## src/rtl/mw_loadext_pkg.sv

```systemverilog
// Shared definitions for the M/W load-extension register slice:
// load-type codes and the packed layout of the W-stage register.
package mw_loadext_pkg;

   // Load-type codes carried on ldctr; any other code behaves as a full word load.
   localparam logic [2:0] ld_lw  = 3'd0;
   localparam logic [2:0] ld_lbu = 3'd1;
   localparam logic [2:0] ld_lb  = 3'd2;
   localparam logic [2:0] ld_lhu = 3'd3;
   localparam logic [2:0] ld_lh  = 3'd4;

   // Everything W needs to finish an instruction. An all-zero value is a bubble.
   typedef struct packed {
      logic [31:0] pc8;
      logic [4:0]  a3;
      logic        regwrite;
      logic        memtoreg;
      logic [2:0]  ldctr;
      logic [1:0]  off;
      logic [31:0] rdata;
      logic [31:0] result;
      logic        valid;
   } mw_fields_t;

endpackage

```

## src/rtl/mw_loadext_ldext.sv

```systemverilog
// Load-data extension: picks the addressed byte or halfword out of the
// raw memory word and zero- or sign-extends it to 32 bits.
import mw_loadext_pkg::*;

module ldext (
   input  logic [31:0] rdata,
   input  logic [1:0]  off,
   input  logic [2:0]  ldctr,
   output logic [31:0] ext32
);

   logic [7:0]  byte_lane [4];
   logic [7:0]  byte_sel;
   logic [15:0] half_sel;

   // Split the word into its four byte lanes so the offset can index them directly.
   genvar gi;
   generate
      for (gi = 0; gi < 4; gi++) begin : g_lane
         assign byte_lane[gi] = rdata[8*gi +: 8];
      end
   endgenerate

   assign byte_sel = byte_lane[off];
   // off[0] is don't-care for halfwords; misaligned halves never get this far.
   assign half_sel = off[1] ? rdata[31:16] : rdata[15:0];

   // Extend the selected lane according to the load type.
   always_comb begin
      ext32 = rdata;
      case (ldctr)
         ld_lbu:  ext32 = {24'h0, byte_sel};
         ld_lb:   ext32 = {{24{byte_sel[7]}}, byte_sel};
         ld_lhu:  ext32 = {16'h0, half_sel};
         ld_lh:   ext32 = {{16{half_sel[15]}}, half_sel};
         default: ext32 = rdata;
      endcase
   end

endmodule

```

## src/rtl/mw_loadext.sv

```systemverilog
// M/W pipeline register. Captures the raw load word, byte offset and
// write-back control from M, then produces the final GPR write data in W.
import mw_loadext_pkg::*;

module mw_loadext (
   input  logic        clk,
   input  logic        rst,
   input  logic        stall,
   input  logic        flush,
   input  logic [31:0] pc8_m,
   input  logic [31:0] memaddr_m,
   input  logic [31:0] dm_m,
   input  logic [2:0]  ldctr_m,
   input  logic        memtoreg_m,
   input  logic [31:0] result_m,
   input  logic        regwrite_m,
   input  logic [4:0]  a3_m,
   output logic [31:0] pc8_w,
   output logic [4:0]  a3_w,
   output logic        regwrite_w,
   output logic [31:0] wd_w,
   output logic        valid_w
);

   mw_fields_t w_reg;
   mw_fields_t w_next;
   logic [31:0] ext32;

   // Gather the M-stage inputs into the W register layout.
   always_comb begin
      w_next          = '0;
      w_next.pc8      = pc8_m;
      w_next.a3       = a3_m;
      w_next.regwrite = regwrite_m;
      w_next.memtoreg = memtoreg_m;
      w_next.ldctr    = ldctr_m;
      w_next.off      = memaddr_m[1:0];
      w_next.rdata    = dm_m;
      w_next.result   = result_m;
      w_next.valid    = 1'b1;
   end

   // W register: reset and flush both insert a bubble and override stall.
   always_ff @(posedge clk) begin
      if (rst || flush) begin
         w_reg <= '0;
      end else if (!stall) begin
         w_reg <= w_next;
      end
   end

   ldext u_ldext (
      .rdata (w_reg.rdata),
      .off   (w_reg.off),
      .ldctr (w_reg.ldctr),
      .ext32 (ext32)
   );

   // Outputs depend only on registered fields, so there is no M-to-W combinational path.
   // A bubble has memtoreg=0 and result=0, so wd_w is 0 for it as well.
   assign pc8_w      = w_reg.pc8;
   assign a3_w       = w_reg.a3;
   assign valid_w    = w_reg.valid;
   assign regwrite_w = w_reg.regwrite & (w_reg.a3 != 5'd0) & w_reg.valid;
   assign wd_w       = w_reg.memtoreg ? ext32 : w_reg.result;

endmodule

```

## config.mk

```make
export PLATFORM = asap7
export DESIGN_NAME = mw_loadext
export DESIGN_NICKNAME = d
export VERILOG_FILES = /design/src/rtl/mw_loadext_pkg.sv /design/src/rtl/mw_loadext_ldext.sv /design/src/rtl/mw_loadext.sv
export SDC_FILE = /design/constraint.sdc
export NUM_CORES = 1
export LEC_CHECK = 0
export BUFFER_PORTS_ARGS = -buffer_cell BUFx2_ASAP7_75t_R
export CORE_MARGIN = 0.5
export CORE_UTILIZATION = 28
export CORNER = BC
export DETAILED_ROUTE_END_ITERATION = 8
export HOLD_SLACK_MARGIN = 3.0
export PLACE_DENSITY_LB_ADDON = 0.12
export RECOVER_POWER = 50
export SLEW_MARGIN = 40
export SYNTH_ARGS = -nofsm -noshare
export SYNTH_HDL_FRONTEND = slang
export SYNTH_HIERARCHICAL = 1
export SYNTH_MINIMUM_KEEP_SIZE = 0
export SYNTH_SLANG_ARGS = --single-unit
```

## constraint.sdc

```tcl
# times in ps, capacitances in fF
create_clock -name clk -period 452 [get_ports clk]
set_input_delay 0 -clock clk [delete_from_list [all_inputs] [get_ports clk]]
set_output_delay 0 -clock clk [all_outputs]
set_load 1 [all_outputs]
```

==> flow_metrics.tcl, run 1 <==
set metrics [dict create \
    hold_path.class "in2reg" \
    die_width_um 18.1 \
    crit_path_cell_trace "INVx1 -> INVx6 -> OA211x2 -> NOR3x2 -> AO21x2 -> AO21x2 -> AO21x1 -> BUFx2" \
    drt_first_pass_iters 4 \
    fin_cells 1162 \
    largest_register_ffs 71 \
    wirelength_um 2100 \
    drc 0 \
    ys.warnings.count 33 \
    finish.net_count 1173 \
    ys_ff_latch 109 \
    post-place-cells 912 \
    ant_nets 0 \
    status "finished clean" \
    cts-root-buf "BUFx4" \
    cts_resized 0 \
    multiInputGateArea_um2 37.7 \
    grt_use_total_pct 7.71 \
    crit_fanout 20 \
    synth_cell_type_count 30 \
    fin_skew_ps 0 \
    timing.rr.start "w_reg[70]$_SDFFE_PP0N_" \
    crit_arrival_ps 308 \
    initial_core_util_pct 28.2 \
    relSlewSlack_pct 29.2 \
    grt_max_degree 67 \
    drive_gt1_share_pct 70.8 \
    period_needed_ps 308 \
    hold_buffers 187 \
    syn_inst 684 \
    crit_start "w_reg[66]$_SDFFE_PP0N_" \
    hpwl_um 1440 \
    hold_start "rst" \
    worst-slew-pin-transition_ps 227 \
    power_density_nw_per_um2 7080 \
    grt_pass1_vias 6668 \
    tritoncts "done" \
    rsz0062_at_grt "false" \
    ys_seq_area_share_pct 38.8 \
    coreArea_um2 290 \
    cp_slowest_cell "INVx1" \
    syn-cell-area_um2 82.0 \
    vias 7023 \
    finalSetupViolCount 0 \
    finalHoldViolCount 0 \
    avgRoutedWirePerCell_um 1.81 \
    rows 63 \
    peakVddDrop_v 0.00179 \
    cts.sinks 109 \
    synth.avg_cell_area_um2 0.120 \
    clk_pin_slew_ps 26 \
    p_leak_nw 76.9 \
    grt_overflow 0 \
    timing.fmax_ghz 3.25 \
    viasPerCell 6.04 \
    io_buffers 182 \
    gp_congestion 0.565 \
    h-tree-depth 3 \
    slew_violations 0 \
    area_growth_pct 36.3 \
    final_core_util_pct 38.5 \
    clockBufferDepth 2 \
    drt_iter0_drc 224 \
    cts_buffers 9 \
    clock_latency_ps 51 \
    min_period_over_period_pct 68.1 \
    max-cap-violations 0 \
    end_kind "primary output" \
    async_flop_share_pct 0 \
    cts_setup_buffers 0 \
    n_antenna_cell 0 \
    grt_pass1_wl_um 3180 \
    cp.required_ps 452 \
    slowest_delay_ps 51 \
    io_pins 213 \
    crit_top_cell "AO21x2" \
    critPathLaunchType "flop" \
    synthFlopType "DFFHQNx1" \
    tns_ps 0 \
    die_area_um2 328 \
    register_area_um2 31.8 \
    criticalPathCategory "reg2out" \
    syn-num-nets 826 \
    n_fill_cell 1537 \
    die_y_um 18.1 \
]
==> stage by stage <==
stage | cell area, um^2 | worst slack, ps | power (mW) | hold WS, ps
after detailed placement | 92.8 | 201 | 0.546 | 22.7
after floorplan | 82.0 | 263 | 0.511 | 10.7
after global placement | 91.9 | 164 | 0.544 | 22.7
after global routing | 112 | 122 | 0.817 | 3.14
final | 112 | 144 | 0.792 | 5.23
after CTS | 108 | 141 | 0.788 | -16.8
==> critical path, delay by kind of cell, from the launching register on <==
kind	cells	cell delay, ps
buffers and inverters	3	87
AOI/OAI and AO/OA	4	107
DFF	1	37
and+or+nand+nor	1	18
==> per-layer routing <==
metal  vias up  global-route usage, %  wire length, um
M1        2904                      -                -
M2        3645                   18.2              921
M3         367                   15.1              958
M4         107                   2.03              138
M5           0                   2.30               79
M6           0                      0                0
M7           -                      0                0
==> area by class of cell <==
| cell class | count | area share, % |
|---|---|---|
| Clock buffer | 10 | 1.03 |
| Clock inverter | 6 | 0.769 |
| Inverter | 115 | 4.56 |
| Multi-Input combinational cell | 373 | 33.8 |
| Sequential cell | 109 | 28.4 |
| Tap cell | 126 | 3.29 |
| Timing Repair Buffer | 423 | 28.2 |
==> report_power, final <==
group          total, mW  leakage, nW  switching [mW]  internal, mW
clock              0.217         1.44           0.141        0.0755
combinational      0.191         57.7          0.0742         0.117
sequential         0.384         17.8         0.00583         0.379
==> synth_stat cells, drive strengths merged, types with 3 or more instances <==
cell type,instances,area [um^2]
OR2,107,9.36
DFFHQN,109,31.8
AND3,3,0.262
NOR2,3,0.321
AND2,50,4.37
INV,115,5.12
BUF,87,7.36
OA211,109,12.7
NAND2,5,0.437
AO21,68,6.11
AO222,8,1.40
AO221,7,1.02
==> worst paths after layout <==
path	endpoint	depth (start not counted)	slack, ps
setup reg to reg	w_reg[70]$_SDFFE_PP0N_	2	261
setup / recovery	wd_w[19]	8	144
hold reg to reg	valid_w$_SDFFE_PP0N_	2	49
hold / removal	valid_w$_SDFFE_PP0N_	4	5
==> kinds of logic after synthesis <==
kind of cell	count (synthesis)	synth area share (%)
AND/OR/NAND/NOR	172	18.7
adder cells (fa/ha/maj)	1	0.160
AO/OA/AOI/OAI	198	26.7
XOR/XNOR	2	0.391
buffers and inverters	202	15.2
flip-flops	109	38.8
==> cell usage in the layout (no fill, tap or decap), drive strengths merged, types with 3 or more instances in the layout <==
cell / netlist / routed
AND2: 50 / 50
AND3: 3 / 3
AO21: 68 / 68
AO221: 7 / 7
AO222: 8 / 8
BUF: 87 / 433
DFFHQN: 109 / 109
INV: 115 / 120
NAND2: 5 / 5
NOR2: 3 / 3
OA211: 109 / 109
OR2: 107 / 107
No activity file was read; power rests on OpenSTA's default activity.
==> inputs of run 2 (changes only) <==
==> constraint.sdc (replaced) <==
# times in ps, capacitances in fF
create_clock -name clk -period 320 [get_ports clk]
set_input_delay 0 -clock clk [delete_from_list [all_inputs] [get_ports clk]]
set_output_delay 0 -clock clk [all_outputs]
set_load 1 [all_outputs]
==> flow_metrics.tcl, run 2 (same netlist as run 1, synthesis figures left out) <==
set metrics [dict create \
    layout_common_cells "BUFx2 (410), INVx1 (114), OA211x2 (109), DFFHQNx1 (109), OR2x2 (107)" \
    fin_cells 1156 \
    hold_buffers 187 \
    rows 63 \
    cts-root-buf "BUFx4" \
    fin_skew_ps 0 \
    power_density_nw_per_um2 9960 \
    drt_iter0_drc 198 \
    hpwl_um 1420 \
    tns_ps 0 \
    hold_start "pc8_m[15]" \
    grt_overflow 0 \
    worst-slew-pin-transition_ps 278 \
    peakVddDrop_v 0.00237 \
    area_growth_pct 36.0 \
    grt_max_degree 111 \
    wl_m2_um 929 \
    clock_latency_ps 51 \
    grt_pass1_wl_um 3180 \
    end_kind "primary output" \
    finalHoldViolCount 0 \
    cts_resized 0 \
    rsz0062_at_grt "false" \
    hold_path.class "in2reg" \
    relSlewSlack_pct 13.0 \
    avgRoutedWirePerCell_um 1.83 \
    p_int_mw 0.807 \
    io_pins 213 \
    status "finished clean" \
    cp.required_ps 320 \
    cts_setup_buffers 0 \
    max-cap-violations 0 \
    p_sw_mw 0.304 \
    n_antenna_cell 0 \
    criticalPathCategory "reg2out" \
    n_fill_cell 1496 \
    combPwrFrac_pct 24.6 \
    power_mw 1.11 \
    grt_pass1_vias 6732 \
    coreArea_um2 290 \
    viasPerCell 6.06 \
    h-tree-depth 3 \
    cts.sinks 109 \
    io_buffers 182 \
    m4WireLength_um 133 \
    grt_use_total_pct 7.71 \
    cts_buffers 9 \
    switching_share_pct 27.3 \
    drt_first_pass_iters 4 \
    timing.rr.start "w_reg[70]$_SDFFE_PP0N_" \
    p_clk_share_pct 26.7 \
    die_width_um 18.1 \
    wirelength_um 2120 \
    pwr-share-seq_pct 48.7 \
    critPathLaunchType "flop" \
    p_leak_nw 76.6 \
    finalSetupViolCount 0 \
    ant_nets 0 \
    final_common_cell "BUFx2" \
    finish.net_count 1167 \
    clk_pin_slew_ps 26 \
    die_area_um2 328 \
    clockBufferDepth 2 \
    vias 7005 \
    crit_start "w_reg[66]$_SDFFE_PP0N_" \
    min_period_over_period_pct 87.9 \
    crit_fanout 19 \
    period_needed_ps 281 \
    slew_violations 0 \
    drive_gt1_share_pct 70.6 \
    crit_arrival_ps 281 \
    largest_register_ffs 71 \
    drc 0 \
    gp_congestion 0.552 \
    initial_core_util_pct 28.2 \
    timing.fmax_ghz 3.56 \
    die_y_um 18.1 \
    post-place-cells 911 \
    route.m3.wl_um 979 \
    tritoncts "done" \
]
==> run 2: area by class of cell <==
class	count	area [um^2]	area share, %
flip-flops and latches	109	31.8	28.5
inverters	115	5.10	4.58
multi-input cells	373	37.7	33.8
repair buffers	417	31.0	27.8
well taps	126	3.67	3.30
clock buffers	11	1.22	1.10
clock inverters	5	0.919	0.824
==> run 2: final timing paths <==
path / endpoint / slack (ps) / cells after the start
setup / recovery: wd_w[29] / 39 / 9
hold / removal: pc8_w[15]$_SDFFE_PP0N_ / 7 / 5
setup reg to reg: w_reg[70]$_SDFFE_PP0N_ / 172 / 3
hold reg to reg: valid_w$_SDFFE_PP0N_ / 51 / 2
==> run 2: worst max-delay path, stage by stage (launching register included) <==
cell	delay, ps
DFFHQNx1	37
INVx1	18
BUFx3	29
OA211x2	28
NOR3x2	19
AO21x2	37
AO21x2	25
NAND2x1	10
OAI21x1	9
BUFx2	16
==> run 2: per-stage QoR <==
step                      cell area (um^2)  hold WS, ps  worst slack [ps]  util, %
after floorplan                       82.0         10.7               131        -
after global placement                92.2         22.7              88.7     31.8
after detailed placement              92.2         22.8              88.9     31.8
after CTS                              108        -16.1              29.9     37.2
after global routing                   111         3.29              25.7     38.4
final                                  111         7.10              38.8     38.4
==> run 2: routing by layer <==
layer	track usage [%]	part of all wire [%]	vias to the layer above
M3	15.1	46	352
M6	0	0	0
M1	-	-	2892
M2	18.2	44	3658
M7	0	0	-
M4	2.07	6.3	103
M5	2.30	3.6	0
==> run 2: power by group through the flow <==
stage / registers, mW / clock network [mW] / logic [mW]
floorplan: 0.561 / 0 / 0.162
global placement: 0.561 / 0 / 0.207
detailed placement: 0.561 / 0 / 0.209
CTS: 0.541 / 0.303 / 0.259
global route: 0.542 / 0.318 / 0.287
finish: 0.541 / 0.296 / 0.273
==> inputs of run 3 (changes only) <==
--- a/config.mk
+++ b/config.mk
@@ -5,6 +5,7 @@
 export SDC_FILE = /design/constraint.sdc
 export NUM_CORES = 1
 export LEC_CHECK = 0
+export ABC_CLOCK_PERIOD_IN_PS = 320
 export BUFFER_PORTS_ARGS = -buffer_cell BUFx2_ASAP7_75t_R
 export CORE_MARGIN = 0.5
 export CORE_UTILIZATION = 28
@@ -12,7 +13,6 @@
 export DETAILED_ROUTE_END_ITERATION = 8
 export HOLD_SLACK_MARGIN = 3.0
 export PLACE_DENSITY_LB_ADDON = 0.12
-export RECOVER_POWER = 50
 export SLEW_MARGIN = 40
 export SYNTH_ARGS = -nofsm -noshare
 export SYNTH_HDL_FRONTEND = slang
==> flow_metrics.tcl, run 3 (same netlist as run 1, synthesis figures left out) <==
set metrics [dict create \
    status "finished clean" \
    io_pins 213 \
    wirelength_um 2120 \
    cts-root-buf "BUFx4" \
    grt_pass1_wl_um 3180 \
    initial_core_util_pct 28.2 \
    relSlewSlack_pct 55.1 \
    p_clk_share_pct 26.8 \
    timing.fmax_ghz 3.56 \
    clk_pin_slew_ps 26 \
    combPwrFrac_pct 24.4 \
    die_y_um 18.1 \
    drive_gt1_share_pct 70.7 \
    max-cap-violations 0 \
    n_antenna_cell 0 \
    vias 7005 \
    wl_m2_um 929 \
    ant_nets 0 \
    final_common_cell "BUFx2" \
    rr_endpoint "w_reg[70]$_SDFFE_PP0N_" \
    r2r_cells 3 \
    rows 63 \
    power_mw 1.11 \
    io_buffers 182 \
    grt_overflow 0 \
    cp.required_ps 320 \
    coreArea_um2 290 \
    cts.sinks 109 \
    p_int_mw 0.804 \
    hold_start "pc8_m[15]" \
    fin_skew_ps 0 \
    finish.net_count 1167 \
    hold_path.class "in2reg" \
    clock_latency_ps 51 \
    critPathLaunchType "flop" \
    largest_register_ffs 71 \
    switching_share_pct 27.4 \
    post_dp_cell_area_um2 92.2 \
    criticalPathCategory "reg2out" \
    h-tree-depth 3 \
    crit_arrival_ps 281 \
    final_core_util_pct 38.4 \
    layout_common_cells "BUFx2 (408), INVx1 (113), OA211x2 (109), DFFHQNx1 (109), OR2x2 (107)" \
    grt_max_degree 111 \
    power_density_nw_per_um2 9930 \
    min_period_over_period_pct 87.9 \
    drt_first_pass_iters 4 \
    slew_violations 0 \
    finalSetupViolCount 0 \
    drc 0 \
    pwr-share-seq_pct 48.9 \
    rsz0062_at_grt "false" \
    tns_ps 0 \
    hpwl_um 1420 \
    die_area_um2 328 \
    area_growth_pct 36.1 \
    hold_depth 5 \
    grt_use_total_pct 7.71 \
    avgRoutedWirePerCell_um 1.83 \
    grt_pass1_vias 6732 \
    peakVddDrop_v 0.00237 \
    worst-slew-pin-transition_ps 144 \
    viasPerCell 6.06 \
    die_width_um 18.1 \
    clockBufferDepth 2 \
    period_needed_ps 281 \
    tritoncts "done" \
    fin_cells 1156 \
    end_kind "primary output" \
    timing.rr.start "w_reg[70]$_SDFFE_PP0N_" \
    finalHoldViolCount 0 \
    m4WireLength_um 133 \
    crit_fanout 19 \
    gp_congestion 0.552 \
    p_sw_mw 0.304 \
    design_area_um2 112 \
    drt_iter0_drc 198 \
    r2r_slack_ps 173 \
    p_leak_nw 76.7 \
    holdPathEnd "pc8_w[15]$_SDFFE_PP0N_" \
    route.m3.wl_um 979 \
    cts_buffers 9 \
    post-place-cells 911 \
]
-- run 3: metrics by stage --
step                      setup WS (ps)  hold WS (ps)
after detailed placement           88.9          22.8
after CTS                          29.9         -16.1
after global placement             88.7          22.7
after floorplan                     131          10.7
final                              38.8          7.10
after global routing               25.7          3.29
-- run 3: layer usage --
metal	track usage, %	vias up	part of all wire [%]
M1	-	2892	-
M2	18.2	3658	44
M3	15.1	352	46
M4	2.07	103	6.3
M5	2.30	0	3.6
M6	0	0	0
M7	0	-	0
-- run 3: repair_timing --
action / in CTS / in global routing
hold buffers: 187 / 38
setup buffers: 0 / 0
gates resized for setup: 0 / 0
endpoints found under the hold margin: 108 / 28
-- run 3: power by group through the flow --
stage	logic (mW)	clock network, mW	registers [mW]
floorplan	0.162	0	0.561
global placement	0.207	0	0.561
detailed placement	0.209	0	0.561
CTS	0.259	0.303	0.541
global route	0.283	0.318	0.542
finish	0.270	0.296	0.541
-- run 3: worst max-delay path, stage by stage, from the launching register on --
cell and delay, ps:
DFFHQNx1 37, INVx1 18, BUFx3 29, OA211x2 28
NOR3x2 19, AO21x2 37, AO21x2 25, NAND2x1 10
OAI21x1 9, BUFx2 16
-- run 3: worst max-delay path by stage --
stage	startpoint	to	slack, ps	cells past startpoint
finish	w_reg[66]$_SDFFE_PP0N_	wd_w[29]	39	9
detailed placement	w_reg[66]$_SDFFE_PP0N_	wd_w[29]	89	9
floorplan	w_reg[66]$_SDFFE_PP0N_	wd_w[29]	131	10
CTS	w_reg[66]$_SDFFE_PP0N_	wd_w[29]	30	9
global route	w_reg[66]$_SDFFE_PP0N_	wd_w[29]	26	9
global placement	w_reg[66]$_SDFFE_PP0N_	wd_w[29]	89	9
-- run 3: final cells by class --
| cell class | instances | area (um^2) |
|---|---|---|
| Inverter | 115 | 5.12 |
| Fill cell | 1494 | 179 |
| Sequential cell | 109 | 31.8 |
| Clock inverter | 5 | 0.919 |
| Tap cell | 126 | 3.67 |
| Timing Repair Buffer | 417 | 31.1 |
| Multi-Input combinational cell | 373 | 37.7 |
| Clock buffer | 11 | 1.22 |
